===== src/rtl/serial_pkg.sv =====
// Shared types and defaults for the serial pin front-end blocks.
package serial_pkg;

    typedef enum logic {
        ST_IDLE  = 1'b0,
        ST_SHIFT = 1'b1
    } state_t;

    localparam int DEF_WIDTH       = 8;
    localparam int DEF_SYNC_STAGES = 2;

endpackage


===== src/rtl/pin_sync.sv =====
// Multi-flop 1-bit synchroniser for an asynchronous pin input.
// RST_VAL lets a pin sit at its inactive level while in reset.
module pin_sync #(
    parameter int   STAGES  = 2,
    parameter logic RST_VAL = 1'b0
) (
    input  logic clk,
    input  logic rst_n,
    input  logic din,
    output logic dout
);

    logic [STAGES-1:0] sync_reg;

    always_ff @(posedge clk or negedge rst_n) begin
        if (!rst_n) begin
            sync_reg <= {STAGES{RST_VAL}};
        end else begin
            sync_reg <= {sync_reg[STAGES-2:0], din};
        end
    end

    assign dout = sync_reg[STAGES-1];

endmodule


===== src/rtl/serial_word_deser.sv =====
// Deserialises a 3-wire pin stream (clock, data, frame) into WIDTH-bit words,
// MSB first, delivered through a single-entry valid/ready output buffer.
module serial_word_deser
    import serial_pkg::*;
#(
    parameter int WIDTH       = DEF_WIDTH,
    parameter int SYNC_STAGES = DEF_SYNC_STAGES
) (
    input  logic             clk,
    input  logic             rst_n,
    input  logic             ser_clk,
    input  logic             ser_data,
    input  logic             ser_frame_n,
    output logic [WIDTH-1:0] out_data,
    output logic             out_valid,
    input  logic             out_ready,
    output logic             overrun,
    output logic             frame_err
);

    localparam int CNT_W = $clog2(WIDTH);
    localparam logic [CNT_W-1:0] LAST_BIT = CNT_W'(WIDTH - 1);

    logic sclk_sync;
    logic data_sync;
    logic frame_n_sync;

    // All three pins share the same depth so data and frame stay aligned
    // with the synchronised bit clock.
    pin_sync #(.STAGES(SYNC_STAGES), .RST_VAL(1'b0)) u_sync_clk (
        .clk   (clk),
        .rst_n (rst_n),
        .din   (ser_clk),
        .dout  (sclk_sync)
    );

    pin_sync #(.STAGES(SYNC_STAGES), .RST_VAL(1'b0)) u_sync_data (
        .clk   (clk),
        .rst_n (rst_n),
        .din   (ser_data),
        .dout  (data_sync)
    );

    pin_sync #(.STAGES(SYNC_STAGES), .RST_VAL(1'b1)) u_sync_frame (
        .clk   (clk),
        .rst_n (rst_n),
        .din   (ser_frame_n),
        .dout  (frame_n_sync)
    );

    logic             sclk_prev_reg;
    logic             sclk_rise;
    state_t           state_reg;
    logic [WIDTH-2:0] shreg_reg;
    logic [CNT_W-1:0] count_reg;
    logic [WIDTH-1:0] out_data_reg;
    logic             out_valid_reg;
    logic             overrun_reg;
    logic             frame_err_reg;
    logic [WIDTH-1:0] word_next;
    logic             word_done;

    assign sclk_rise = sclk_sync & ~sclk_prev_reg;
    assign word_next = {shreg_reg, data_sync};
    assign word_done = (state_reg == ST_SHIFT) && sclk_rise && (count_reg == LAST_BIT);

    always_ff @(posedge clk or negedge rst_n) begin
        if (!rst_n) begin
            sclk_prev_reg <= 1'b0;
            state_reg     <= ST_IDLE;
            shreg_reg     <= '0;
            count_reg     <= '0;
            out_data_reg  <= '0;
            out_valid_reg <= 1'b0;
            overrun_reg   <= 1'b0;
            frame_err_reg <= 1'b0;
        end else begin
            sclk_prev_reg <= sclk_sync;
            frame_err_reg <= 1'b0;

            case (state_reg)
                ST_IDLE: begin
                    count_reg <= '0;
                    if (!frame_n_sync) begin
                        state_reg <= ST_SHIFT;
                    end
                end
                ST_SHIFT: begin
                    if (sclk_rise) begin
                        shreg_reg <= word_next[WIDTH-2:0];
                        count_reg <= word_done ? '0 : count_reg + 1'b1;
                    end
                    // A word completing on the closing cycle is still kept.
                    if (frame_n_sync) begin
                        state_reg <= ST_IDLE;
                        count_reg <= '0;
                        if ((count_reg != '0) && !word_done) begin
                            frame_err_reg <= 1'b1;
                        end
                    end
                end
                default: state_reg <= ST_IDLE;
            endcase

            if (word_done) begin
                if (!out_valid_reg || out_ready) begin
                    out_data_reg  <= word_next;
                    out_valid_reg <= 1'b1;
                end else begin
                    overrun_reg <= 1'b1;
                end
            end else if (out_valid_reg && out_ready) begin
                out_valid_reg <= 1'b0;
            end
        end
    end

    assign out_data  = out_data_reg;
    assign out_valid = out_valid_reg;
    assign overrun   = overrun_reg;
    assign frame_err = frame_err_reg;

endmodule

===== config.mk =====
export PLATFORM = asap7
export DESIGN_NAME = serial_word_deser
export DESIGN_NICKNAME = d
export VERILOG_FILES = /design/src/rtl/serial_pkg.sv /design/src/rtl/pin_sync.sv /design/src/rtl/serial_word_deser.sv
export SDC_FILE = /design/constraint.sdc
export NUM_CORES = 1
export LEC_CHECK = 0
export BUFFER_PORTS_ARGS = -buffer_cell BUFx2_ASAP7_75t_R
export CAP_MARGIN = 20
export CORE_MARGIN = 1
export CORE_UTILIZATION = 50
export CORNER = BC
export DETAILED_ROUTE_END_ITERATION = 6
export PLACE_DENSITY = 0.72
export SKIP_LAST_GASP = 1
export SLEW_MARGIN = 20
export SYNTH_ARGS = -nofsm -noshare
export SYNTH_HDL_FRONTEND = slang
export SYNTH_HIERARCHICAL = 1
export SYNTH_MINIMUM_KEEP_SIZE = 0
export SYNTH_SLANG_ARGS = --single-unit

===== constraint.sdc =====
# times in ps, capacitances in fF
create_clock -name clk -period 189 [get_ports clk]
set_clock_uncertainty 5 [all_clocks]
set_input_delay 28.35 -clock clk [delete_from_list [all_inputs] [get_ports clk]]
set_output_delay 28.35 -clock clk [all_outputs]
set_load 2 [all_outputs]

; ---- After elaboration in Yosys (flattened, before gate mapping)
; Cells that the tools add are included.
[totals]
reg_bits = 29
inputBits = 6
word_cells = 43
output_inout_bits = 11
[op_classes]
reduce_logical = 13
eq_ne = 3
bitwise_logic = 4
add_sub_neg = 1
n_mux = 11
[op_table]
columns = op, n
row1 = $mux 3, 3
row2 = $reduce_and 2->1, 4
row3 = $mux 1, 7
row4 = $pmux 3 s2, 1
row5 = $logic_and 1x1->1, 4
row6 = $add 3x1->3 const B, 1
row7 = $eq 3x3->1 const B, 1
row8 = $ne 3x2->1 const B, 1
row9 = $not 1->1, 3
row10 = $reduce_bool 3->1, 1
row11 = $logic_not 1->1, 2
row12 = $ne 2x1->1 const B, 1
row13 = $reduce_bool 2->1, 1
row14 = $and 1x1->1, 1
row15 = $logic_or 1x1->1, 1

; ---- Longest topological paths before layout
; Gate-level depths: netlist of run 1.
[logic_depth]
ltp_word = 9
depth_mapped = 5
ltp_nobuf = 4

; ---- Hierarchy
; Netlist of run 1, hierarchy kept.
[modules_own_cells]
columns = module, seq_area_each_um2, cells_each, area_each_um2, n_inst
row1 = serial_word_deser, 8.719, 102, 15.484, 1
row2 = pin_sync, 0.758, 5, 0.948, 3

; ---- Worst setup path before layout of run 1
; No wires, ideal clock.
[synth_path]
path_kind = reg-to-reg
from = register u_sync_clk.sync_reg[1]
to = register out_valid_reg (netlist: out_valid)
required_time_ps = 169.0
n_path_buf = 1
period_less_slack_ps = 151.7
setup_time_ps = 15.0
arrival_ps = 131.7
setup_slack_ps = 37.3
path_stages_with_launch = 6
path_cell_list = DFFASRHQNx1 > INVx3 > NAND2x1 > BUFx2 > OR3x2 > NAND2x1
[synth_via]
elab_chain_cells = 5
word_cells_on_any_way = 7
cone_classes = 1 x eq/ne / 1 x mux / 1 x bitwise / 4 x reduce/logical
[synth_rtl]
columns = item, line_no
row1 = from (decl), pin_sync.sv:13  ; logic [STAGES-1:0] sync_reg;
row2 = from (signal assigned), pin_sync.sv:17  ; sync_reg <= {STAGES{RST_VAL}};
row3 = from (signal assigned), pin_sync.sv:19  ; sync_reg <= {sync_reg[STAGES-2:0], din};
row4 = $and 1x1->1 *, serial_word_deser.sv:63  ; assign sclk_rise = sclk_sync & ~sclk_prev_reg;
row5 = $logic_and 1x1->1 * (2 in a row), serial_word_deser.sv:65  ; assign word_done = (state_reg == ST_SHIFT) && sclk_rise && (count_reg == LAST_BIT);
row6 = $ne 2x1->1 (no line) / $reduce_bool 2->1 (equally long branches), n/a
row7 = $reduce_and 2->1 (no line), n/a
row8 = to (signal assigned), serial_word_deser.sv:74  ; out_valid_reg <= 1'b0;
row9 = to (signal assigned), serial_word_deser.sv:108  ; out_valid_reg <= 1'b1;
row10 = to (signal assigned), serial_word_deser.sv:113  ; out_valid_reg <= 1'b0;
row11 = to (decl), serial_word_deser.sv:57  ; logic out_valid_reg;
; Mark *: on every way between the ends. The rest lies on a longest branch, timed or not.
; A chain may end at the register's enable or synchronous reset.

; ---- Worst setup path in the final report of run 1
[layout_path]
from = register u_sync_clk.sync_reg[1]
to = register frame_err_reg (netlist: frame_err)
[layout_via]
elab_chain_cells = 8
[layout_rtl]
columns = item, line_no
row1 = $and 1x1->1, serial_word_deser.sv:63
row2 = $logic_and 1x1->1 (2 in a row), serial_word_deser.sv:65
row3 = $logic_not 1->1, serial_word_deser.sv:97  ; if ((count_reg != '0) && !word_done) begin
row4 = $logic_and 1x1->1, serial_word_deser.sv:97
row5 = $mux 1, serial_word_deser.sv:97
row6 = $mux 1, serial_word_deser.sv:94  ; if (frame_n_sync) begin
row7 = $mux 1, serial_word_deser.sv:81  ; case (state_reg)
row8 = to (signal assigned), serial_word_deser.sv:76  ; frame_err_reg <= 1'b0;
row9 = to (signal assigned), serial_word_deser.sv:79  ; frame_err_reg <= 1'b0;
row10 = to (signal assigned), serial_word_deser.sv:98  ; frame_err_reg <= 1'b1;
row11 = to (decl), serial_word_deser.sv:59  ; logic frame_err_reg;
; Every way passes these cells.

==> impl_metrics.yaml, run 1 <==
place:
  dp_slack_ps: 33.35
  placed_cells: 199
  gp_congestion: 0.5045
  portBuffers: 16
  hpwlAfterDp_microns: 195.9
status:
  outcome: "complete, but fails checks"
  violations: "hold timing"
run:
  max_cap_violations: 0
sta:
  slew_headroom_pct: 70.65
  hold_viol_final: 3
  fin_ws_ps: 28.06
  fin_crit_sh_pct: 85.15
  hold_slack_ps: -1.007
  setup_viol: 0
  fin_setup_tns_ps: 0
  fmax_mhz: 6214
  tightest_slew_ps: 93.93
  final.min_clock_period_ps: 160.9
  finalMaxSlewViolations: 0
  rsz0062_at_grt: "no"
logic_synthesis:
  seq_area_frac_synth_pct: 59.98
  synth_top_area_share_pct: 59.98
  synth_area_sq_um: 18.33
  synth_most_common_cell: "DFFASRHQNx1"
  synthTopCellsByArea: "DFFASRHQNx1 (60%), OA21x2 (8.4%), INVx1 (5.3%), OR5x1 (5.1%), OR3x1 (3.3%)"
  synth_common_cells: "DFFASRHQNx1 (29), INVx1 (22), OA21x2 (15)"
  synth_seq_cells: 29
  syn_inst: 117
  syn_avg_cell_area_sq_um: 0.1566
  netlist-cell-type-count: 21
  async_reset_ff_share_pct: 100.0
  synth_largest_area_cell: "DFFASRHQNx1"
  synth_ff_type: "DFFASRHQNx1"
  ys_warn_count: 35
final_layout:
  nets: 174
  n_antenna_cell: 0
  final_layout_size_suffix_gt1_share_pct: 35.12
  area_growth_syn_to_layout_pct: 23.55
  fillCellCount: 200
  largest_reg_flops: 8
  fin_cells: 212
critical_path:
  start_kind: "register"
  path_buf_inv: 1
  critPathSlowestCell: "DFFASRHQNx1"
  crit_type: "register to register"
  cp_max_fo: 18
  cp.required_ps: 206
  cp_top_family: "simple AND/OR/NAND/NOR gates"
  crit_path_end_kind: "register"
  worstPathArrival_ps: 178
  slowest_delay_ps: 47
  crit_path_cell_trace: "INVx3, NAND2x1, OR4x1, AND4x1"
detailed_routing:
  wirelength_microns: 266
  routed_via_density: 5.259
  wl_per_cell_microns: 1.255
  drt_iter0_markers: 39
  drtAntennaViolNets: 0
  drc: 0
  drt_pass1_iterations: 2
  dr_total_vias: 1115
clock_network:
  clk_pin_slew_ps: 19
  cts_buffer_depth: 2
  cts_buffers: 5
  cts_repair_resize_count: 0
  cts_tree: "built"
  root_buffer: "BUFx2"
  cts.sinks: 29
  cts_setup_buffers: 0
  htree_levels: 2
  insertion_delay_ps: 35
floorplanning:
  rows: 22
  die_w_microns: 8.054
  num_io_pins: 17
  start_util_pct: 51.47
  core_area_sq_um: 35.60
  die_height_microns: 8.054
  die_area_sq_um: 64.87
global_routing:
  grt_max_degree: 30
  busiest_layer: "M2"
  m2_usage_pct: 11.17
  gr-total-overflow: 0
  gr-usage-m3_pct: 10.78
  grt_use_total_pct: 5.674
  gr-usage-m4_pct: 3.587
  grt_pass1_vias: 1056
  grt_pass1_wl_microns: 458
power_and_ir_drop:
  cellLeakagePower_nw: 9.883
  power_density_mw_per_mm2: 16800
  vdd_drop_max_v: 0.004291
min_path:
  hp-class: "input port to async pin"
[power breakdown]
part	switching (mW)	total [mW]	internal, mW	leakage, nW
Sequential	0.00661	0.190	0.183	3.24
Clock	0.0708	0.137	0.0658	0.413
Combinational	0.0319	0.0542	0.0222	6.23
[path summary, 6_finish.rpt]
path	start	endpoint	slack, ps	cells past startpoint
setup reg to reg	u_sync_clk/sync_reg[1]$_DFF_PN0_	frame_err$_DFF_PN0_	28	4
setup / recovery	u_sync_clk/sync_reg[1]$_DFF_PN0_	frame_err$_DFF_PN0_	28	4
hold reg to reg	u_sync_clk/sync_reg[0]$_DFF_PN0_	u_sync_clk/sync_reg[1]$_DFF_PN0_	27	1
max in group asynchronous	rst_n	u_sync_frame/sync_reg[0]$_DFF_PN1_	135	1
min in group clk	out_ready	out_valid$_DFFE_PN0P_	8	3
hold / removal	rst_n	count_reg[0]$_DFFE_PN0P_	-1	1
[final cells by class]
type / count / area (sq um) / share of cell area, %
sequential: 29 / 10.99 / 48.55
multi-input combinational: 52 / 5.395 / 23.82
tap: 44 / 1.283 / 5.666
inverter: 28 / 1.400 / 6.182
clock buffer: 7 / 0.6124 / 2.704
tie: 29 / 1.268 / 5.602
timing repair buffer: 23 / 1.691 / 7.469
[worst reg2reg max path, delay by kind of cell (launching register included)]
| family | cells | stage delay (ps) |
|---|---|---|
| AND/OR/NAND/NOR | 3 | 88 |
| flip-flops | 1 | 47 |
| buffers and inverters | 1 | 8 |
[layout by cell type (no fill, tap or decap)]
cell	count
DFFASRHQNx1	29
TIEHIx1	29
BUFx2	28
INVx1	22
OA21x2	15
OR5x1	8
OR3x1	7
INVx3	6
NAND2x1	3
AND3x1	3
AND2x2	3
NOR2x1	3
OR3x2	2
OAI21x1	2
OR4x1	1
AND4x1	1
OR2x2	1
XNOR2x2	1
AND5x2	1
AO21x1	1
BUFx8	1
BUFx3	1
[logic make-up (layout without fill, tap and decap cells)]
family / Yosys count / count (layout) / synth area share, %
and+or+nand+nor: 33 / 33 / 18.46
buffers and inverters: 32 / 58 / 9.626
DFF: 29 / 29 / 59.98
AOI/OAI and AO/OA: 18 / 18 / 10.10
other: 4 / 29 / 0.9547
xor gates and xnor gates: 1 / 1 / 0.8751
[per-layer routing]
layer	part of all wire [%]	vias up	routed length, microns
M1	-	447	-
M2	37	605	99
M3	49	55	131
M4	10	8	27
M5	3.0	0	8
M6	0	0	0
M7	0	-	0
[stage by stage]
stage          util [%]  hold slack, ps  area [sq um]  power, mW
2_1_floorplan         -          -2.442         19.42     0.2361
3_3_place_gp      60.65           24.49         21.59     0.2449
3_5_place_dp      60.65           24.46         21.59     0.2454
4_1_cts           63.60          0.1256         22.64     0.3826
5_1_grt           63.60          0.5439         22.64     0.3932
6_report          63.60          -1.007         22.64     0.3803
[what timing repair did]
item | 4_1_cts | 5_1_grt
hold endpoints to repair | 3 | 0
hold buffers | 6 | 0
endpoints found under the setup margin | 0 | 0
Power figures use the tool's default switching activity.
==> run 2, diff against run 1 <==
--- a/config.mk
+++ b/config.mk
@@ -10,6 +10,7 @@
 export CORE_MARGIN = 1
 export CORE_UTILIZATION = 50
 export CORNER = BC
+export CTS_BUF_LIST = BUFx4_ASAP7_75t_R BUFx8_ASAP7_75t_R
 export DETAILED_ROUTE_END_ITERATION = 6
 export PLACE_DENSITY = 0.72
 export SKIP_LAST_GASP = 1
==> constraint.sdc (replaced) <==
# times in ps, capacitances in fF
create_clock -name clk -period 190 [get_ports clk]
set_clock_uncertainty 5 [all_clocks]
set_input_delay 28.5 -clock clk [delete_from_list [all_inputs] [get_ports clk]]
set_output_delay 28.5 -clock clk [all_outputs]
set_load 2 [all_outputs]
==> run 2 against run 1 <==
  * The run now ends clean
  * Global-route usage hardly changed
  * Highest routed layer unchanged
  * First-iteration DRC count grew 26%
  * Clock power grew 23%
  * Count of clock-buffer cells in the layout unchanged
  * Non-clock buffer count is 1 higher
  * Largest cell class unchanged
  * Final cell count increased by 0.47%
  * Power rose by 8.6%
  * Worst setup slack better by 2.6 ps
  * Sequential power about the same
  * Via count is 0.45% higher
==> impl_metrics.yaml, run 2 (synthesized netlist as in run 1, its figures left out) <==
status:
  outcome: "finished, final reports clean"
final_layout:
  largest_reg_flops: 8
  ff_latch_area_sq_um: 10.99
  multiInputGateArea_sq_um: 5.395
  fin_cells: 213
  area_growth_syn_to_layout_pct: 24.90
  fin_area_sq_um: 22.89
  n_antenna_cell: 0
  fillCellCount: 202
  final_layout_size_suffix_gt1_share_pct: 35.50
  nets: 175
  layout_common_cells: "DFFASRHQNx1 (29), TIEHIx1 (29), BUFx2 (23)"
place:
  placed_cells: 199
  dp_slack_ps: 34.35
  portBuffers: 16
  hpwlAfterDp_microns: 195.9
  dpl-instance-area_sq_um: 21.59
  gp_congestion: 0.5045
power_and_ir_drop:
  switching_share_pct: 26.43
  power_density_mw_per_mm2: 18040
  vdd_drop_max_v: 0.005263
  seqPwrFrac_pct: 45.9
  combPwrFrac_pct: 13.1
  p_int_mw: 0.3038
  switchingPower_mw: 0.1091
  p_clk_share_pct: 41.0
  fin_total_pwr_mw: 0.4129
  cellLeakagePower_nw: 10.12
critical_path:
  regToRegSetupSlack_ps: 31
  r2r_end: "frame_err$_DFF_PN0_"
  cp_max_fo: 18
  reg2reg_depth: 4
  worstPathArrival_ps: 180
  r2r-start: "u_sync_clk/sync_reg[1]$_DFF_PN0_"
  start_kind: "register"
  crit_path_end_kind: "register"
  crit_type: "register to register"
  cp.required_ps: 211
run:
  max_cap_violations: 0
sta:
  fmax_mhz: 6276
  fin_crit_sh_pct: 83.86
  setup_viol: 0
  tightest_slew_ps: 92.93
  finalMaxSlewViolations: 0
  hold_viol_final: 0
  final.min_clock_period_ps: 159.3
  fin_ws_ps: 30.67
  slew_headroom_pct: 70.96
  fin_setup_tns_ps: 0
  rsz0062_at_grt: "no"
detailed_routing:
  wirelength_microns: 266
  drtAntennaViolNets: 0
  drt_pass1_iterations: 3
  routed_via_density: 5.258
  drt_iter0_markers: 49
  dr_total_vias: 1120
  wl_m2_microns: 98
  wl_m4_microns: 26
  drc: 0
  wl_m3_microns: 131
  wl_per_cell_microns: 1.249
clock_network:
  root_buffer: "BUFx4"
  cts_repair_resize_count: 0
  cts_buffer_depth: 2
  insertion_delay_ps: 39
  clk_pin_slew_ps: 14
  cts.sinks: 29
  cts_buffers: 5
  htree_levels: 2
  cts_tree: "built"
global_routing:
  grt_use_total_pct: 5.719
  grt_pass1_wl_microns: 457
  grt_max_degree: 30
  grt_pass1_vias: 1067
  gr-total-overflow: 0
floorplanning:
  die_w_microns: 8.054
  die_area_sq_um: 64.87
  num_io_pins: 17
  start_util_pct: 51.47
  die_height_microns: 8.054
  core_area_sq_um: 35.60
  rows: 22
min_path:
  min_from: "out_ready"
  whs_path_depth: 3
  hp-class: "input port to register"
  holdPathEnd: "out_valid$_DFFE_PN0P_"
-- run 2: cell count changes in the layout (fill, tap and decap cells not counted), sizes merged --
cell	before	now
BUF	30	31
-- run 2: worst max-delay path by stage --
stage	slack [ps]	endpoint	depth (start not counted)	start
CTS	31	frame_err$_DFF_PN0_	4	u_sync_clk/sync_reg[1]$_DFF_PN0_
floorplan	38	out_valid$_DFFE_PN0P_	5	u_sync_clk/sync_reg[1]$_DFF_PN0_
global placement	35	out_valid$_DFFE_PN0P_	3	count_reg[0]$_DFFE_PN0P_
global route	26	frame_err$_DFF_PN0_	4	u_sync_clk/sync_reg[1]$_DFF_PN0_
detailed placement	34	out_valid$_DFFE_PN0P_	3	count_reg[0]$_DFFE_PN0P_
finish	31	frame_err$_DFF_PN0_	4	u_sync_clk/sync_reg[1]$_DFF_PN0_
-- run 2: power groups by stage --
stage	Combinational (mW)	Clock (mW)	Sequential [mW]
finish	0.0542	0.169	0.189
CTS	0.0541	0.172	0.189
global route	0.0577	0.178	0.190
floorplan	0.0428	0	0.192
global placement	0.0505	0	0.193
detailed placement	0.0508	0	0.193
-- run 2: what timing repair did --
item                       4_1_cts  5_1_grt
hold buffers                     7        0
setup endpoints to repair        0        0
hold endpoints to repair        16        0
setup buffers                    0        0
-- run 2: stage by stage --
| step | hold WS, ps | util (%) |
|---|---|---|
| 4_1_cts | 4.523 | 64.29 |
| 6_report | 4.896 | 64.29 |
| 2_1_floorplan | -2.292 | - |
| 3_3_place_gp | 24.64 | 60.65 |
| 5_1_grt | 3.711 | 64.29 |
| 3_5_place_dp | 24.61 | 60.65 |
-- run 2: per-layer routing --
| layer | vias up | global-route usage [%] | share of wire (%) |
|---|---|---|---|
| M4 | 15 | 2.832 | 9.8 |
| M2 | 602 | 11.17 | 37 |
| M3 | 54 | 10.68 | 49 |
| M1 | 449 | - | - |
| M7 | - | 0 | 0 |
| M6 | 0 | 0 | 0 |
| M5 | 0 | 3.833 | 4.1 |
-- run 2: cell type report --
class / instances / share of cell area (%)
tie cells: 29 / 5.541
repair buffers: 24 / 7.707
flip-flops and latches: 29 / 48.03
multi-input cells: 52 / 23.57
well taps: 44 / 5.605
inverters: 28 / 6.115
clock buffers: 7 / 3.439
-- run 2: critical path, stage by stage (launching register included) --
cell         delay (ps)
DFFASRHQNx1          45
INVx3                 8
NAND2x1              39
OR4x1                26
AND4x1               22
==> run 3, diff against run 2 <==
--- a/config.mk
+++ b/config.mk
@@ -5,6 +5,7 @@
 export SDC_FILE = /design/constraint.sdc
 export NUM_CORES = 1
 export LEC_CHECK = 0
+export ABC_AREA = 1
 export BUFFER_PORTS_ARGS = -buffer_cell BUFx2_ASAP7_75t_R
 export CAP_MARGIN = 20
 export CORE_MARGIN = 1
@@ -12,7 +13,7 @@
 export CORNER = BC
 export CTS_BUF_LIST = BUFx4_ASAP7_75t_R BUFx8_ASAP7_75t_R
 export DETAILED_ROUTE_END_ITERATION = 6
-export PLACE_DENSITY = 0.72
+export PLACE_DENSITY = 0.74
 export SKIP_LAST_GASP = 1
 export SLEW_MARGIN = 20
 export SYNTH_ARGS = -nofsm -noshare
==> constraint.sdc (replaced) <==
# times in ps, capacitances in fF
create_clock -name clk -period 130 [get_ports clk]
set_clock_uncertainty 5 [all_clocks]
set_input_delay 19.5 -clock clk [delete_from_list [all_inputs] [get_ports clk]]
set_output_delay 19.5 -clock clk [all_outputs]
set_load 2 [all_outputs]
==> run 3 against run 2 <==
  * Area after synthesis increased by 8.4%
  * Sequential share of layout area decreased by 9.6 points
  * Critical path depth increased by 2
  * Routed wire length increased by 22%
  * First-iteration DRC count decreased by 78%
  * The run now ends with setup timing unresolved
  * Design area increased by 25%
  * Largest power group unchanged
  * Sequential power increased by 44%
  * Die area increased by 6.3%
  * Largest cell class unchanged
  * Power increased by 56%
  * Critical endpoint is now shreg_reg[1]$_DFFE_PN0P_
  * Final cell count increased by 24%
==> impl_metrics.yaml, run 3 <==
status:
  outcome: "complete, but fails checks"
  violations: "setup timing"
global_routing:
  grt_max_degree: 17
  gr-total-overflow: 0
  grt_pass1_vias: 1269
  grt_pass1_wl_microns: 551
  grt_use_total_pct: 6.516
critical_path:
  crit_path_end_kind: "register"
  cp_max_fo: 7
  worstPathArrival_ps: 166
  start_kind: "register"
  crit_type: "register to register"
  cp.required_ps: 151
clock_network:
  cts_buffers: 5
  insertion_delay_ps: 40
  cts_buffer_depth: 2
  cts.sinks: 29
  root_buffer: "BUFx4"
  cts_tree: "built"
  htree_levels: 2
  clk_pin_slew_ps: 14
logic_synthesis:
  ys_warn_count: 35
  seq_area_frac_synth_pct: 55.32
  synth_area_sq_um: 19.87
  synth_comb_area_leader: "simple AND/OR/NAND/NOR gates"
  netlist-cell-type-count: 20
  synth_adder_area_share_pct: 0
  synthTopCellsByArea: "DFFASRHQNx1 (55%), NAND3x1 (7.3%), OAI21x1 (5.3%), INVx1 (5.1%), NAND2x1 (4.4%)"
  synth_compound_area_share_pct: 12.25
  synth_most_common_cell: "DFFASRHQNx1"
  syn_avg_cell_area_sq_um: 0.1590
  synth_largest_area_cell: "DFFASRHQNx1"
  syn_inst: 125
  yosys.area_share.simple_pct: 22.82
  synth_common_cells: "DFFASRHQNx1 (29), INVx1 (23), NAND2x1 (10)"
  synth_ff_type: "DFFASRHQNx1"
  synthXorXnorAreaFrac_pct: 0
  synth_seq_cells: 29
  async_reset_ff_share_pct: 100.0
  synth_top_area_share_pct: 55.32
detailed_routing:
  drtAntennaViolNets: 0
  drt_iter0_markers: 11
  routed_via_density: 4.970
  wirelength_microns: 325
  dr_total_vias: 1317
  drc: 0
  drt_pass1_iterations: 2
  wl_per_cell_microns: 1.226
final_layout:
  multiInputGateArea_sq_um: 7.392
  final_layout_size_suffix_gt1_share_pct: 40.64
  fin_area_sq_um: 28.59
  utilization_pct: 73.50
  n_antenna_cell: 0
  nets: 224
  fillCellCount: 203
  ff_latch_area_sq_um: 10.99
  final_common_cell: "BUFx3"
  largest_reg_flops: 8
  area_growth_syn_to_layout_pct: 43.87
  layout_common_cells: "BUFx3 (38), DFFASRHQNx1 (29), TIEHIx1 (29)"
sta:
  finalMaxSlewViolations: 0
  rsz0062_at_grt: "yes"
  fin_ws_ps: -14.46
  setup_viol: 23
  slew_headroom_pct: 83.70
  fmax_mhz: 6923
  final.min_clock_period_ps: 144.5
  fin_crit_sh_pct: 111.1
  hold_slack_ps: 5.109
  tightest_slew_ps: 52.17
  hold_viol_final: 0
floorplanning:
  start_util_pct: 51.09
  die_height_microns: 8.304
  core_area_sq_um: 38.90
  die_area_sq_um: 68.96
  rows: 23
  num_io_pins: 17
  die_w_microns: 8.304
power_and_ir_drop:
  fin_total_pwr_mw: 0.6450
  power_density_mw_per_mm2: 22560
  cellLeakagePower_nw: 14.92
  vdd_drop_max_v: 0.007907
run:
  max_cap_violations: 0
place:
  portBuffers: 16
  hpwlAfterDp_microns: 222.5
  dpl-instance-area_sq_um: 24.52
  gp_congestion: 0.4669
min_path:
  hp-class: "input port to register"
==> run 3: cell count changes after synthesis, moves of 4 or more <==
cell     before  now
OR5x1         8    0
NOR2x2        0    4
OAI21x1       2    9
AO21x1        1    8
OA21x2       15    1
OR3x1         7    0
NAND2x1       3   10
NOR2x1        3    8
NAND3x1       0    9
==> run 3: per-layer routing <==
metal | wire length [microns] | track usage, %
M2 | 113 | 12.60
M3 | 176 | 14.25
M4 | 26 | 2.622
M5 | 8 | 2.370
M6 | 0 | 0
M7 | 0 | 0
==> run 3: cell type report <==
type | instances | share of cell area, %
multi-input combinational | 62 | 25.85
clock inverter | 1 | 0.2550
timing repair buffer | 61 | 18.26
tie | 29 | 4.437
sequential | 29 | 38.45
clock buffer | 7 | 2.754
inverter | 30 | 5.303
tap | 46 | 4.691
==> run 3: worst paths after layout <==
| check | slack [ps] | to | cells past startpoint | from |
|---|---|---|---|---|
| max | -14 | shreg_reg[1]$_DFFE_PN0P_ | 6 | u_sync_clk/sync_reg[1]$_DFF_PN0_ |
| min | 5 | out_valid$_DFFE_PN0P_ | 4 | out_ready |
| max reg2reg | -14 | shreg_reg[1]$_DFFE_PN0P_ | 6 | u_sync_clk/sync_reg[1]$_DFF_PN0_ |
| min reg2reg | 30 | u_sync_frame/sync_reg[1]$_DFF_PN1_ | 1 | u_sync_frame/sync_reg[0]$_DFF_PN1_ |
| max in group asynchronous | 73 | shreg_reg[4]$_DFFE_PN0P_ | 5 | rst_n |
| min in group asynchronous | 5 | u_sync_frame/sync_reg[0]$_DFF_PN1_ | 4 | rst_n |
==> run 3: power by group <==
group | switching, mW | total (mW) | internal, mW
clock | 0.117 | 0.265 | 0.148
combinational | 0.0612 | 0.107 | 0.0460
sequential | 0.0183 | 0.273 | 0.255
total | 0.196 | 0.645 | 0.449
==> run 3: kinds of logic (layout without fill, tap and decap cells) <==
logic type	after synthesis	count (layout)
flops	29	29
buf+inv	32	99
simple gates	38	40
compound gates	22	22
other cells	4	29
==> run 3: what timing repair did <==
| action | in CTS | in global routing |
|---|---|---|
| hold endpoints to repair | 21 | 0 |
| gates resized for setup | 9 | 5 |
| pin swaps | 7 | 2 |
| setup buffers | 12 | 5 |
| endpoints found under the setup margin | 29 | 30 |
| gates cloned | 3 | 0 |
| hold buffers | 13 | 0 |
==> run 3: worst max-delay path, stage by stage, from the launching register on <==
cell and delay (ps):
DFFASRHQNx1 46, INVx3 10, NAND2x2 13, NOR2x2 16
BUFx6f 20, NOR2x1 8, AO21x1 13
==> run 3: through the flow <==
step	setup slack, ps	std cells	TNS (ps)
finish	-14.46	265	-230.2
global route	-17.76	265	-328.9
CTS	-14.56	260	-232.4
detailed placement	-14.98	224	-200.0
global placement	-11.92	224	-163.7
floorplan	-23.61	150	-328.6
